File: config.mk
export PLATFORM = ihp-sg13g2
export DESIGN_NAME = cc_fill_seq
export DESIGN_NICKNAME = d
export VERILOG_FILES = /design/src/rtl/cc_fill_pkg.sv /design/src/rtl/cc_fill_fifo.sv /design/src/rtl/cc_fill_seq.sv
export SDC_FILE = /design/constraint.sdc
export NUM_CORES = 2
export LEC_CHECK = 0
export BUFFER_PORTS_ARGS = -buffer_cell sg13g2_buf_1
export CAP_MARGIN = 5
export CORE_MARGIN = 25
export CORE_UTILIZATION = 55
export DETAILED_ROUTE_END_ITERATION = 6
export GPL_ROUTABILITY_DRIVEN = 0
export PLACE_DENSITY = 0.79
export SLEW_MARGIN = 10
export SYNTH_ARGS = -nofsm -noshare
export SYNTH_HDL_FRONTEND = slang
export SYNTH_SLANG_ARGS = --single-unit
File: constraint.sdc
create_clock -name clk -period 1.2 [get_ports clk]
set_input_delay 0.18 -clock clk [delete_from_list [all_inputs] [get_ports clk]]
set_output_delay 0.18 -clock clk [all_outputs]
set_load 0.1 [all_outputs]
File: src/rtl/cc_fill_pkg.sv
// Shared widths, line layout and FSM encoding for the cc_comb fill sequencer.
package cc_fill_pkg;

    localparam int IP_W     = 44;
    localparam int LINE_W   = 1040;
    localparam int HALF_W   = 520;
    localparam int EXP_W    = 37;
    localparam int LINE_OFF = 5;

    typedef enum logic [1:0] {
        IDLE  = 2'd0,
        BEAT0 = 2'd1,
        BEAT1 = 2'd2,
        INV   = 2'd3
    } fill_state_t;

    // Offset bits of the line address are never stored; they are always zero at the cache.
    typedef struct packed {
        logic [IP_W-LINE_OFF-1:0] ip_hi;
        logic [LINE_W-1:0]        data;
    } fill_line_t;

    // Clear the within-line offset bits of an address.
    function automatic logic [IP_W-1:0] line_align(input logic [IP_W-1:0] ip);
        return {ip[IP_W-1:LINE_OFF], {LINE_OFF{1'b0}}};
    endfunction

endpackage

File: src/rtl/cc_fill_fifo.sv
// Synchronous FIFO with registered count/full/empty, used for the line buffer
// and the eviction queue. Head is read straight from the storage array.
// A push while full is accepted only when a pop happens in the same cycle.
module cc_fill_fifo #(
    parameter int W     = 8,
    parameter int DEPTH = 4
) (
    input  logic                   clk,
    input  logic                   rst,
    input  logic                   push,
    input  logic [W-1:0]           push_data,
    input  logic                   pop,
    output logic [W-1:0]           head,
    output logic                   full,
    output logic                   empty,
    output logic [$clog2(DEPTH):0] count
);

    localparam int AW = $clog2(DEPTH);
    localparam logic [AW:0]   FULL_CNT = (AW+1)'(DEPTH);
    localparam logic [AW:0]   CNT_ONE  = (AW+1)'(1);
    localparam logic [AW-1:0] PTR_ONE  = AW'(1);

    logic [W-1:0]  mem [DEPTH];
    logic [AW-1:0] wr_ptr_reg;
    logic [AW-1:0] rd_ptr_reg;
    logic [AW:0]   count_reg;
    logic [AW:0]   count_next;
    logic          full_reg;
    logic          empty_reg;
    logic          do_push;
    logic          do_pop;

    assign do_pop  = pop && !empty_reg;
    assign do_push = push && (!full_reg || do_pop);

    assign head  = mem[rd_ptr_reg];
    assign full  = full_reg;
    assign empty = empty_reg;
    assign count = count_reg;

    // Storage write; contents need no reset since count gates visibility.
    always_ff @(posedge clk) begin
        if (do_push) begin
            mem[wr_ptr_reg] <= push_data;
        end
    end

    // Occupancy after this cycle's push/pop.
    always_comb begin
        count_next = count_reg;
        case ({do_push, do_pop})
            2'b10:   count_next = count_reg + CNT_ONE;
            2'b01:   count_next = count_reg - CNT_ONE;
            default: count_next = count_reg;
        endcase
    end

    // Pointers wrap naturally at the power-of-two depth; flags registered from the next count.
    always_ff @(posedge clk or negedge rst) begin
        if (!rst) begin
            wr_ptr_reg <= '0;
            rd_ptr_reg <= '0;
            count_reg  <= '0;
            full_reg   <= 1'b0;
            empty_reg  <= 1'b1;
        end else begin
            if (do_push) begin
                wr_ptr_reg <= wr_ptr_reg + PTR_ONE;
            end
            if (do_pop) begin
                rd_ptr_reg <= rd_ptr_reg + PTR_ONE;
            end
            count_reg <= count_next;
            full_reg  <= (count_next == FULL_CNT);
            empty_reg <= (count_next == '0);
        end
    end

endmodule

File: src/rtl/cc_fill_seq.sv
// Write-side sequencer for cc_comb: buffers L2 refill lines, writes them as two
// half-line beats, issues single-cycle invalidates and queues victims for L2.
// Optional feature macro: CC_FILL_INV_EN enables the invalidate path.
// rst is asynchronous and active-low.
module cc_fill_seq
    import cc_fill_pkg::*;
#(
    parameter int FILL_DEPTH = 2,
    parameter int EVQ_DEPTH  = 4
) (
    input  logic              clk,
    input  logic              rst,
    input  logic              fill_valid,
    output logic              fill_ready,
    input  logic [IP_W-1:0]   fill_IP,
    input  logic [LINE_W-1:0] fill_data,
    input  logic              inv_valid,
    output logic              inv_ready,
    input  logic [IP_W-1:0]   inv_IP,
    output logic [IP_W-1:0]   write_IP,
    output logic              cc_write_wen,
    output logic              cc_invalidate,
    output logic [HALF_W-1:0] write_data,
    input  logic              expun_wen,
    input  logic [EXP_W-1:0]  expun_addr,
    output logic              evict_valid,
    input  logic              evict_ready,
    output logic [EXP_W-1:0]  evict_addr
);

    localparam int FW = $clog2(FILL_DEPTH);
    localparam int EW = $clog2(EVQ_DEPTH);
    // A fill may start only while two victim slots remain: one for the line in flight, one spare.
    localparam logic [EW:0] EVQ_ROOM_MAX = (EW+1)'(EVQ_DEPTH - 2);

    fill_state_t state_reg;
    fill_state_t state_next;

    fill_line_t  fill_in;
    fill_line_t  fill_head;
    logic        fill_full;
    logic        fill_empty;
    logic        fill_pop;
    logic [FW:0] unused_fill_count;

    logic [EXP_W-1:0] evq_head;
    logic             evq_full;
    logic             evq_empty;
    logic             evq_pop;
    logic [EW:0]      evq_count;
    logic             evq_room;

    logic              inv_take;
    logic              wen_reg;
    logic              invalidate_reg;
    logic [IP_W-1:0]   write_ip_reg;
    logic [HALF_W-1:0] write_data_reg;

    assign fill_in.ip_hi = fill_IP[IP_W-1:LINE_OFF];
    assign fill_in.data  = fill_data;
    assign fill_ready    = !fill_full;
    assign fill_pop      = (state_reg == BEAT1);

    cc_fill_fifo #(
        .W     ($bits(fill_line_t)),
        .DEPTH (FILL_DEPTH)
    ) u_line_buf (
        .clk       (clk),
        .rst       (rst),
        .push      (fill_valid && !fill_full),
        .push_data (fill_in),
        .pop       (fill_pop),
        .head      (fill_head),
        .full      (fill_full),
        .empty     (fill_empty),
        .count     (unused_fill_count)
    );

    assign evict_valid = !evq_empty;
    assign evict_addr  = evq_empty ? '0 : evq_head;
    assign evq_pop     = evict_valid && evict_ready;
    assign evq_room    = (evq_count <= EVQ_ROOM_MAX);

    cc_fill_fifo #(
        .W     (EXP_W),
        .DEPTH (EVQ_DEPTH)
    ) u_evict_q (
        .clk       (clk),
        .rst       (rst),
        .push      (expun_wen),
        .push_data (expun_addr),
        .pop       (evq_pop),
        .head      (evq_head),
        .full      (evq_full),
        .empty     (evq_empty),
        .count     (evq_count)
    );

    // A victim arriving with the queue full and no pop would be lost.
    assert property (@(posedge clk) disable iff (!rst) !(expun_wen && evq_full && !evq_pop));

`ifdef CC_FILL_INV_EN
    assign inv_take = (state_reg == IDLE) && inv_valid;
`else
    logic unused_inv;
    assign inv_take   = 1'b0;
    assign unused_inv = ^{inv_valid, inv_IP};
`endif

    assign inv_ready     = inv_take;
    assign cc_write_wen  = wen_reg;
    assign cc_invalidate = invalidate_reg;
    assign write_IP      = write_ip_reg;
    assign write_data    = write_data_reg;

    // State register.
    always_ff @(posedge clk or negedge rst) begin
        if (!rst) begin
            state_reg <= IDLE;
        end else begin
            state_reg <= state_next;
        end
    end

    // Invalidates win over pending fills; the two beats of a fill are never split.
    always_comb begin
        state_next = state_reg;
        case (state_reg)
            IDLE: begin
                if (inv_take) begin
                    state_next = INV;
                end else if (!fill_empty && evq_room) begin
                    state_next = BEAT0;
                end
            end
            BEAT0:   state_next = BEAT1;
            BEAT1:   state_next = IDLE;
            INV:     state_next = IDLE;
            default: state_next = IDLE;
        endcase
    end

    // Registered cache-port outputs driven from the state being entered; address/data hold otherwise.
    always_ff @(posedge clk or negedge rst) begin
        if (!rst) begin
            wen_reg        <= 1'b0;
            invalidate_reg <= 1'b0;
            write_ip_reg   <= '0;
            write_data_reg <= '0;
        end else begin
            wen_reg        <= (state_next == BEAT0);
            invalidate_reg <= (state_next == INV);
            case (state_next)
                BEAT0: begin
                    write_ip_reg   <= {fill_head.ip_hi, {LINE_OFF{1'b0}}};
                    write_data_reg <= fill_head.data[HALF_W-1:0];
                end
                BEAT1: begin
                    write_data_reg <= fill_head.data[LINE_W-1:HALF_W];
                end
`ifdef CC_FILL_INV_EN
                INV: begin
                    write_ip_reg <= line_align(inv_IP);
                end
`endif
                default: begin
                end
            endcase
        end
    end

endmodule

After elaboration in Yosys (flattened, before gate mapping)
Memories as Yosys holds them, arrays and structs flattened.
Cells that the tools add are included.
{ "word_totals": {"in_bits": 1171, "ram_bits": 2306, "ff_bits": 578, "memories": 2, "out_inout_bits": 606} }
{ "mem_list": {"columns": ["memory", "words", "width", "read_ports", "rd_clocked_by_memory_dff", "write_ports", "line", "rtl"], "rows": [
  ["u_line_buf.mem", 2, 1079, 1, 0, 1, "cc_fill_fifo.sv:24", "logic [W-1:0] mem [DEPTH];"],
  ["u_evict_q.mem", 4, 37, 1, 0, 1, "cc_fill_fifo.sv:24", null]
]} }
{ "op_classes": {"addsub": 8, "n_reduce_logical": 18, "eq_ne": 12, "muxes": 10, "order_cmp": 1} }
{ "ops": {"columns": ["op", "count"], "rows": [
  ["520-bit case mux with 2 select lines", 1],
  ["37-bit two-way mux", 1],
  ["2-bit == test, second input constant", 7],
  ["2-bit by 1-bit == test with 1-bit output, second input constant", 4],
  ["1-bit logical AND", 7],
  ["2-bit by 1-bit adder with 2-bit output, second input constant", 3],
  ["2-bit case mux with 3 select lines", 1],
  ["3-bit case mux with 2 select lines", 1],
  ["1-bit logical NOT", 4],
  ["2-bit logical NOT", 2],
  ["1-bit two-way mux", 4],
  ["2-bit case mux with 2 select lines", 1],
  ["3-bit by 1-bit adder with 3-bit output, second input constant", 1],
  ["3-bit == test, second input constant", 1],
  ["3-bit by 2-bit less-or-equal comparator with 1-bit output, second input constant", 1],
  ["3-bit logical NOT", 1],
  ["3-bit by 1-bit subtractor with 3-bit output, second input constant", 1],
  ["1-bit adder, second input constant", 2],
  ["1-bit logical OR", 2],
  ["2-bit two-way mux", 1],
  ["2-bit nonzero test", 1],
  ["2-bit OR reduction", 1],
  ["2-bit by 1-bit subtractor with 2-bit output, second input constant", 1]
]} }

Depth between registers and ports, before layout
{ "depth": {"word_depth": 8, "mapped_depth": 9} }

By module
Synthesis repeated with hierarchy kept, for this count alone.
{ "unflattened": {"cells_unflattened": 9956, "area_unflattened_um2": 251552.3} }
{ "modules_own_cells": {"columns": ["mod", "n_inst", "cells_per_inst", "seq_area_each_um2", "area_per_inst_um2"], "rows": [
  ["cc_fill_fifo (u_line_buf)", 1, 5815, 106011.8, 177087.3],
  ["cc_fill_seq", 1, 3737, 27482.7, 61806.0],
  ["cc_fill_fifo (u_evict_q)", 1, 404, 7691.2, 12659.0]
]} }

Least setup slack after synthesis
OpenSTA, ideal clock, no wires.
{ "synth_path": {"path_type": "register -> register", "startpoint": "register u_evict_q.empty_reg, in the netlist u_evict_q.empty", "endpoint": "memory u_evict_q.mem[1][10] in the netlist's numbering", "period_less_slack_ps": 1441, "path_slack_ps": -241, "path_stages_with_launch": 9, "required_time_ps": 1078, "arrival_ps": 1320, "cell_sequence": "dfrbpq_1 -> buf_8 -> nand2_2 -> buf_8 -> a21oi_2 -> nor2b_2 -> buf_8 -> buf_16 -> mux2_1"} }
{ "synth_via": {"elab_chain_len": 7} }
{ "synth_rtl": {"columns": ["item", "line", "rtl"], "rows": [
  ["from (decl)", "cc_fill_fifo.sv:30", "logic empty_reg;"],
  ["from (signal assigned)", "cc_fill_fifo.sv:76", "empty_reg <= (count_next == '0);"],
  ["1-bit logical NOT *", "cc_fill_fifo.sv:34, cc_fill_seq.sv:79", null],
  ["1-bit logical AND", "cc_fill_seq.sv:81", "assign evq_pop = evict_valid && evict_ready;"],
  ["1-bit logical AND *", "cc_fill_fifo.sv:34", "assign do_pop = pop && !empty_reg;"],
  ["1-bit logical OR *", "cc_fill_fifo.sv:35", "assign do_push = push && (!full_reg || do_pop);"],
  ["1-bit logical AND *", "cc_fill_fifo.sv:35", null],
  ["1-bit two-way mux *", "cc_fill_fifo.sv:44", "if (do_push) begin"],
  ["1-bit two-way mux (not written as such) *", "cc_fill_fifo.sv:45", "mem[wr_ptr_reg] <= push_data;"],
  ["to (decl)", "cc_fill_fifo.sv:24", null]
]} }
Mark *: on every way between the ends. The rest lies on a longest branch, timed or not.

Final worst setup path
{ "layout_path": {"startpoint": "register u_evict_q.rd_ptr_reg[0]", "endpoint": "output port evict_addr[13]"} }
{ "layout_via": {"elab_chain_len": 2} }
{ "layout_rtl": {"columns": ["item", "line", "rtl"], "rows": [
  ["from (decl)", "cc_fill_fifo.sv:26", "logic [AW-1:0] rd_ptr_reg;"],
  ["from (signal assigned)", "cc_fill_fifo.sv:72", "rd_ptr_reg <= rd_ptr_reg + PTR_ONE;"],
  ["memory read 4 x 37 bit", null, null],
  ["37-bit two-way mux", "cc_fill_seq.sv:80", "assign evict_addr = evq_empty ? '0 : evq_head;"],
  ["to (decl)", "cc_fill_seq.sv:28", "output logic [EXP_W-1:0] evict_addr"]
]} }
Every way passes these cells.

==> flow_summary.toml <==
[synth]
synth.distinct_cells = 34
synth_area_per_cell_um2 = 32.53
synth_warnings = 1
netlist_area_um2 = 227200
synth.yosys.seq_area_share = 0.6215
syn-instance-count = 6984
ys_ff_latch = 2882

[final_layout]
nets = 14454
largest_reg_flops = 2158
final-seq-area_um2 = 141900
nFillCells = 10786
multi_input_area_um2 = 75000
drive_gt1_frac = 0.1821
area_growth_pct = 42.91

[run_status]
status = "finished with violations"
violations = "fanout limit, setup timing"

[worst_setup_path]
reg2reg_from = "u_line_buf.full"
r2r-end = "u_line_buf.mem[1][95]"
reg2reg_depth = 9
crit_arrival_ns = 1.41
reg2reg_slack_ns = -0.20
required_ns = 1.02
path_class = "flip-flop to primary output"
worstPathMaxFanout = 8
critPathLaunchType = "flip-flop"
endpoint_kind = "primary output"

[sta]
tightest_slew_ns = 0.3476
worst_slack_ns = -0.3924
post-route-period-util = 1.327
relSlewSlack = 0.8614
fin_skew_ns = 0.02145
fanout_violations = 1
rsz0062_at_grt = "true"
hold_viol_final = 0
setup_tns_ns = -147.75
period_needed_ns = 1.592
setup_viol = 2254
fmax_mhz = 628.0
drv_slew = 0

[route]
wl_um = 769600
ant_nets = 0
drc = 0
wire_per_inst_um = 57.71
routed_via_density = 7.279
dr.pass1.iters = 5
vias = 97074
drt_iter0_drc = 10571

[clocking]
cts_made_buffers = 442
cts_max_level = 6
path_clk_slew_ns = 0.02
clockBufferDepth = 4
clk_latency_ns = 0.48
cts_root_buffer = "buf_16"
cts_tree = "done"
clock-sinks = 2882

[pwr]
power.share.clock = 0.169
combPwrFrac = 0.400
power.share.switching = 0.3018
powerDensity_nw_per_um2 = 1632
seq_power_share = 0.432
p_sw_mw = 159.9
ir_worst_vdd_uv = 33490
p_int_mw = 369.9
p_leak_nw = 9581

[floorplan]
rows = 169
die_area_um2 = 479800
core_um2 = 410000
taps = 0
die_x_um = 692.7
die_h_um = 692.7
ioPinCount = 1777
start_util = 0.5541

[global_routing]
grt_usage = 0.1787
antenna_found_initial = 64
grt_pass1_wl_um = 951100
grt_overflow_total = 0
grt_pass1_vias = 93703
grt_max_degree = 17

[placed_design]
pre_cts_slack_ns = -0.4997
hpwlAfterDp_um = 431400
numPortBuffers = 1719

[job]
cap_viol_max_count = 0

[hold_path]
min_to = "u_line_buf.mem[0][1050]"
hp-start = "fill_IP[15]"
holdCritPathClass = "primary input to flip-flop"
hold_depth = 3
-- placed cells by master (no fill, tap or decap) --
cell	instances
buf_16	852
buf_8	850
and4_1	2
dfrbpq_1	2502
a22oi_1	4
tiehi	2306
nand3_1	3
mux2_1	2898
antennanp	32
nand2_1	3
nor2_1	8
or3_1	1
inv_1	5
nand2b_2	1
and2_2	34
mux4_1	557
nand2_2	5
dlygate4sd3_1	1122
mux2_2	8
o21ai_1	1
and2_1	7
buf_4	130
nor2b_2	2
a21o_1	1
buf_2	156
nor3_1	1
dfrbpq_2	380
nand2b_1	2
a221oi_1	1
tielo	7
inv_4	2
xor2_1	3
xnor2_1	9
nand3b_1	1
a21oi_2	2
buf_1	1435
nor2b_1	2
nor4_1	1
nor2_2	1
-- cell families (layout without fill, tap and decap cells) --
| group | count (synthesis) | after routing | synth area share |
|---|---|---|---|
| buf+inv | 542 | 4552 | 0.04859 |
| mux | 3463 | 3463 | 0.3255 |
| xor+xnor | 12 | 12 | 0.0007668 |
| other cells | 2 | 2345 | 0.00006390 |
| compound gates | 9 | 9 | 0.0004786 |
| flops | 2882 | 2882 | 0.6215 |
| simple gates | 74 | 74 | 0.003019 |
-- worst max path at each step --
| stage | from | end | cells past startpoint |
|---|---|---|---|
| floorplan | u_evict_q.empty | u_evict_q.mem[1][10] | 8 |
| global placement | fill_valid | u_line_buf.mem[0][745] | 8 |
| detailed placement | fill_valid | u_line_buf.mem[0][271] | 9 |
| CTS | u_evict_q.rd_ptr_reg[0] | evict_addr[25] | 5 |
| global route | u_evict_q.rd_ptr_reg[0] | evict_addr[13] | 5 |
| finish | u_evict_q.rd_ptr_reg[0] | evict_addr[13] | 5 |
-- Yosys cell counts, drive strengths merged --
master  number  share of area
nor2b        4        0.00019
nand3b       1       0.000056
buf        535          0.048
mux2      2906           0.23
nor3         1       0.000040
xnor2        9        0.00058
xor2         3        0.00019
a21oi        2        0.00013
inv          7        0.00020
nand3        3        0.00012
dfrbpq    2882           0.62
a22oi        4        0.00019
nand2b       3        0.00012
and2        41         0.0016
a221oi       1       0.000064
or3          1       0.000056
nor4         1       0.000048
nand2        8        0.00032
and4         2        0.00013
mux4       557          0.093
a21o         1       0.000056
tielo        1       0.000032
o21ai        1       0.000040
nor2         9        0.00030
tiehi        1       0.000032
-- critical path, stage by stage, from the launching register on --
cell and delay [ns]:
dfrbpq_2 0.23, buf_16 0.11, buf_16 0.09, mux4_1 0.26, and2_2 0.14, buf_8 0.12
-- per-stage QoR --
stage	util	power [mW]	std cells	hold WS (ns)	instance area (um2)
after CTS	0.7828	500.7	13222	0.05398	320900
after global placement	0.6416	374.1	11501	0.2937	263000
final	0.7918	529.9	13337	0.2814	324600
after floorplan	-	337.4	9295	0.2770	244100
after detailed placement	0.6418	379.3	11511	0.3018	263100
after global routing	0.7918	538.1	13332	0.08481	324600
-- power groups by stage --
stage                     registers [mW]  clock network (mW)  logic, mW
after floorplan                      242                   0       95.5
after global placement               216                   0        158
after detailed placement             218                   0        161
after CTS                            221                85.1        194
after global routing                 230                91.4        216
final                                229                89.3        212
-- area by class of cell --
type,count,share of cell area
clock buffers,466,0.06511
inverters,7,0.0001509
flip-flops and latches,2882,0.4370
diodes,32,0.0005366
multi-input cells,3558,0.2310
tie cells,2313,0.05171
repair buffers,4079,0.2144
-- timing repair --
action	CTS	global route
hold buffers	1122	0
endpoints found under the hold margin	2313	0
pin swaps	14	7
setup buffers	127	107
setup endpoints to repair	2066	2975
resized for setup	2295	261
-- per-layer routing --
layer	up-vias	GRT usage	wire [um]
Metal3	7369	0.2563	292700
Metal5	-	0.002948	5809
Metal2	50069	0.4486	387200
Metal1	39337	-	-
Metal4	299	0.02667	83880
Power figures use the tool's default switching activity.
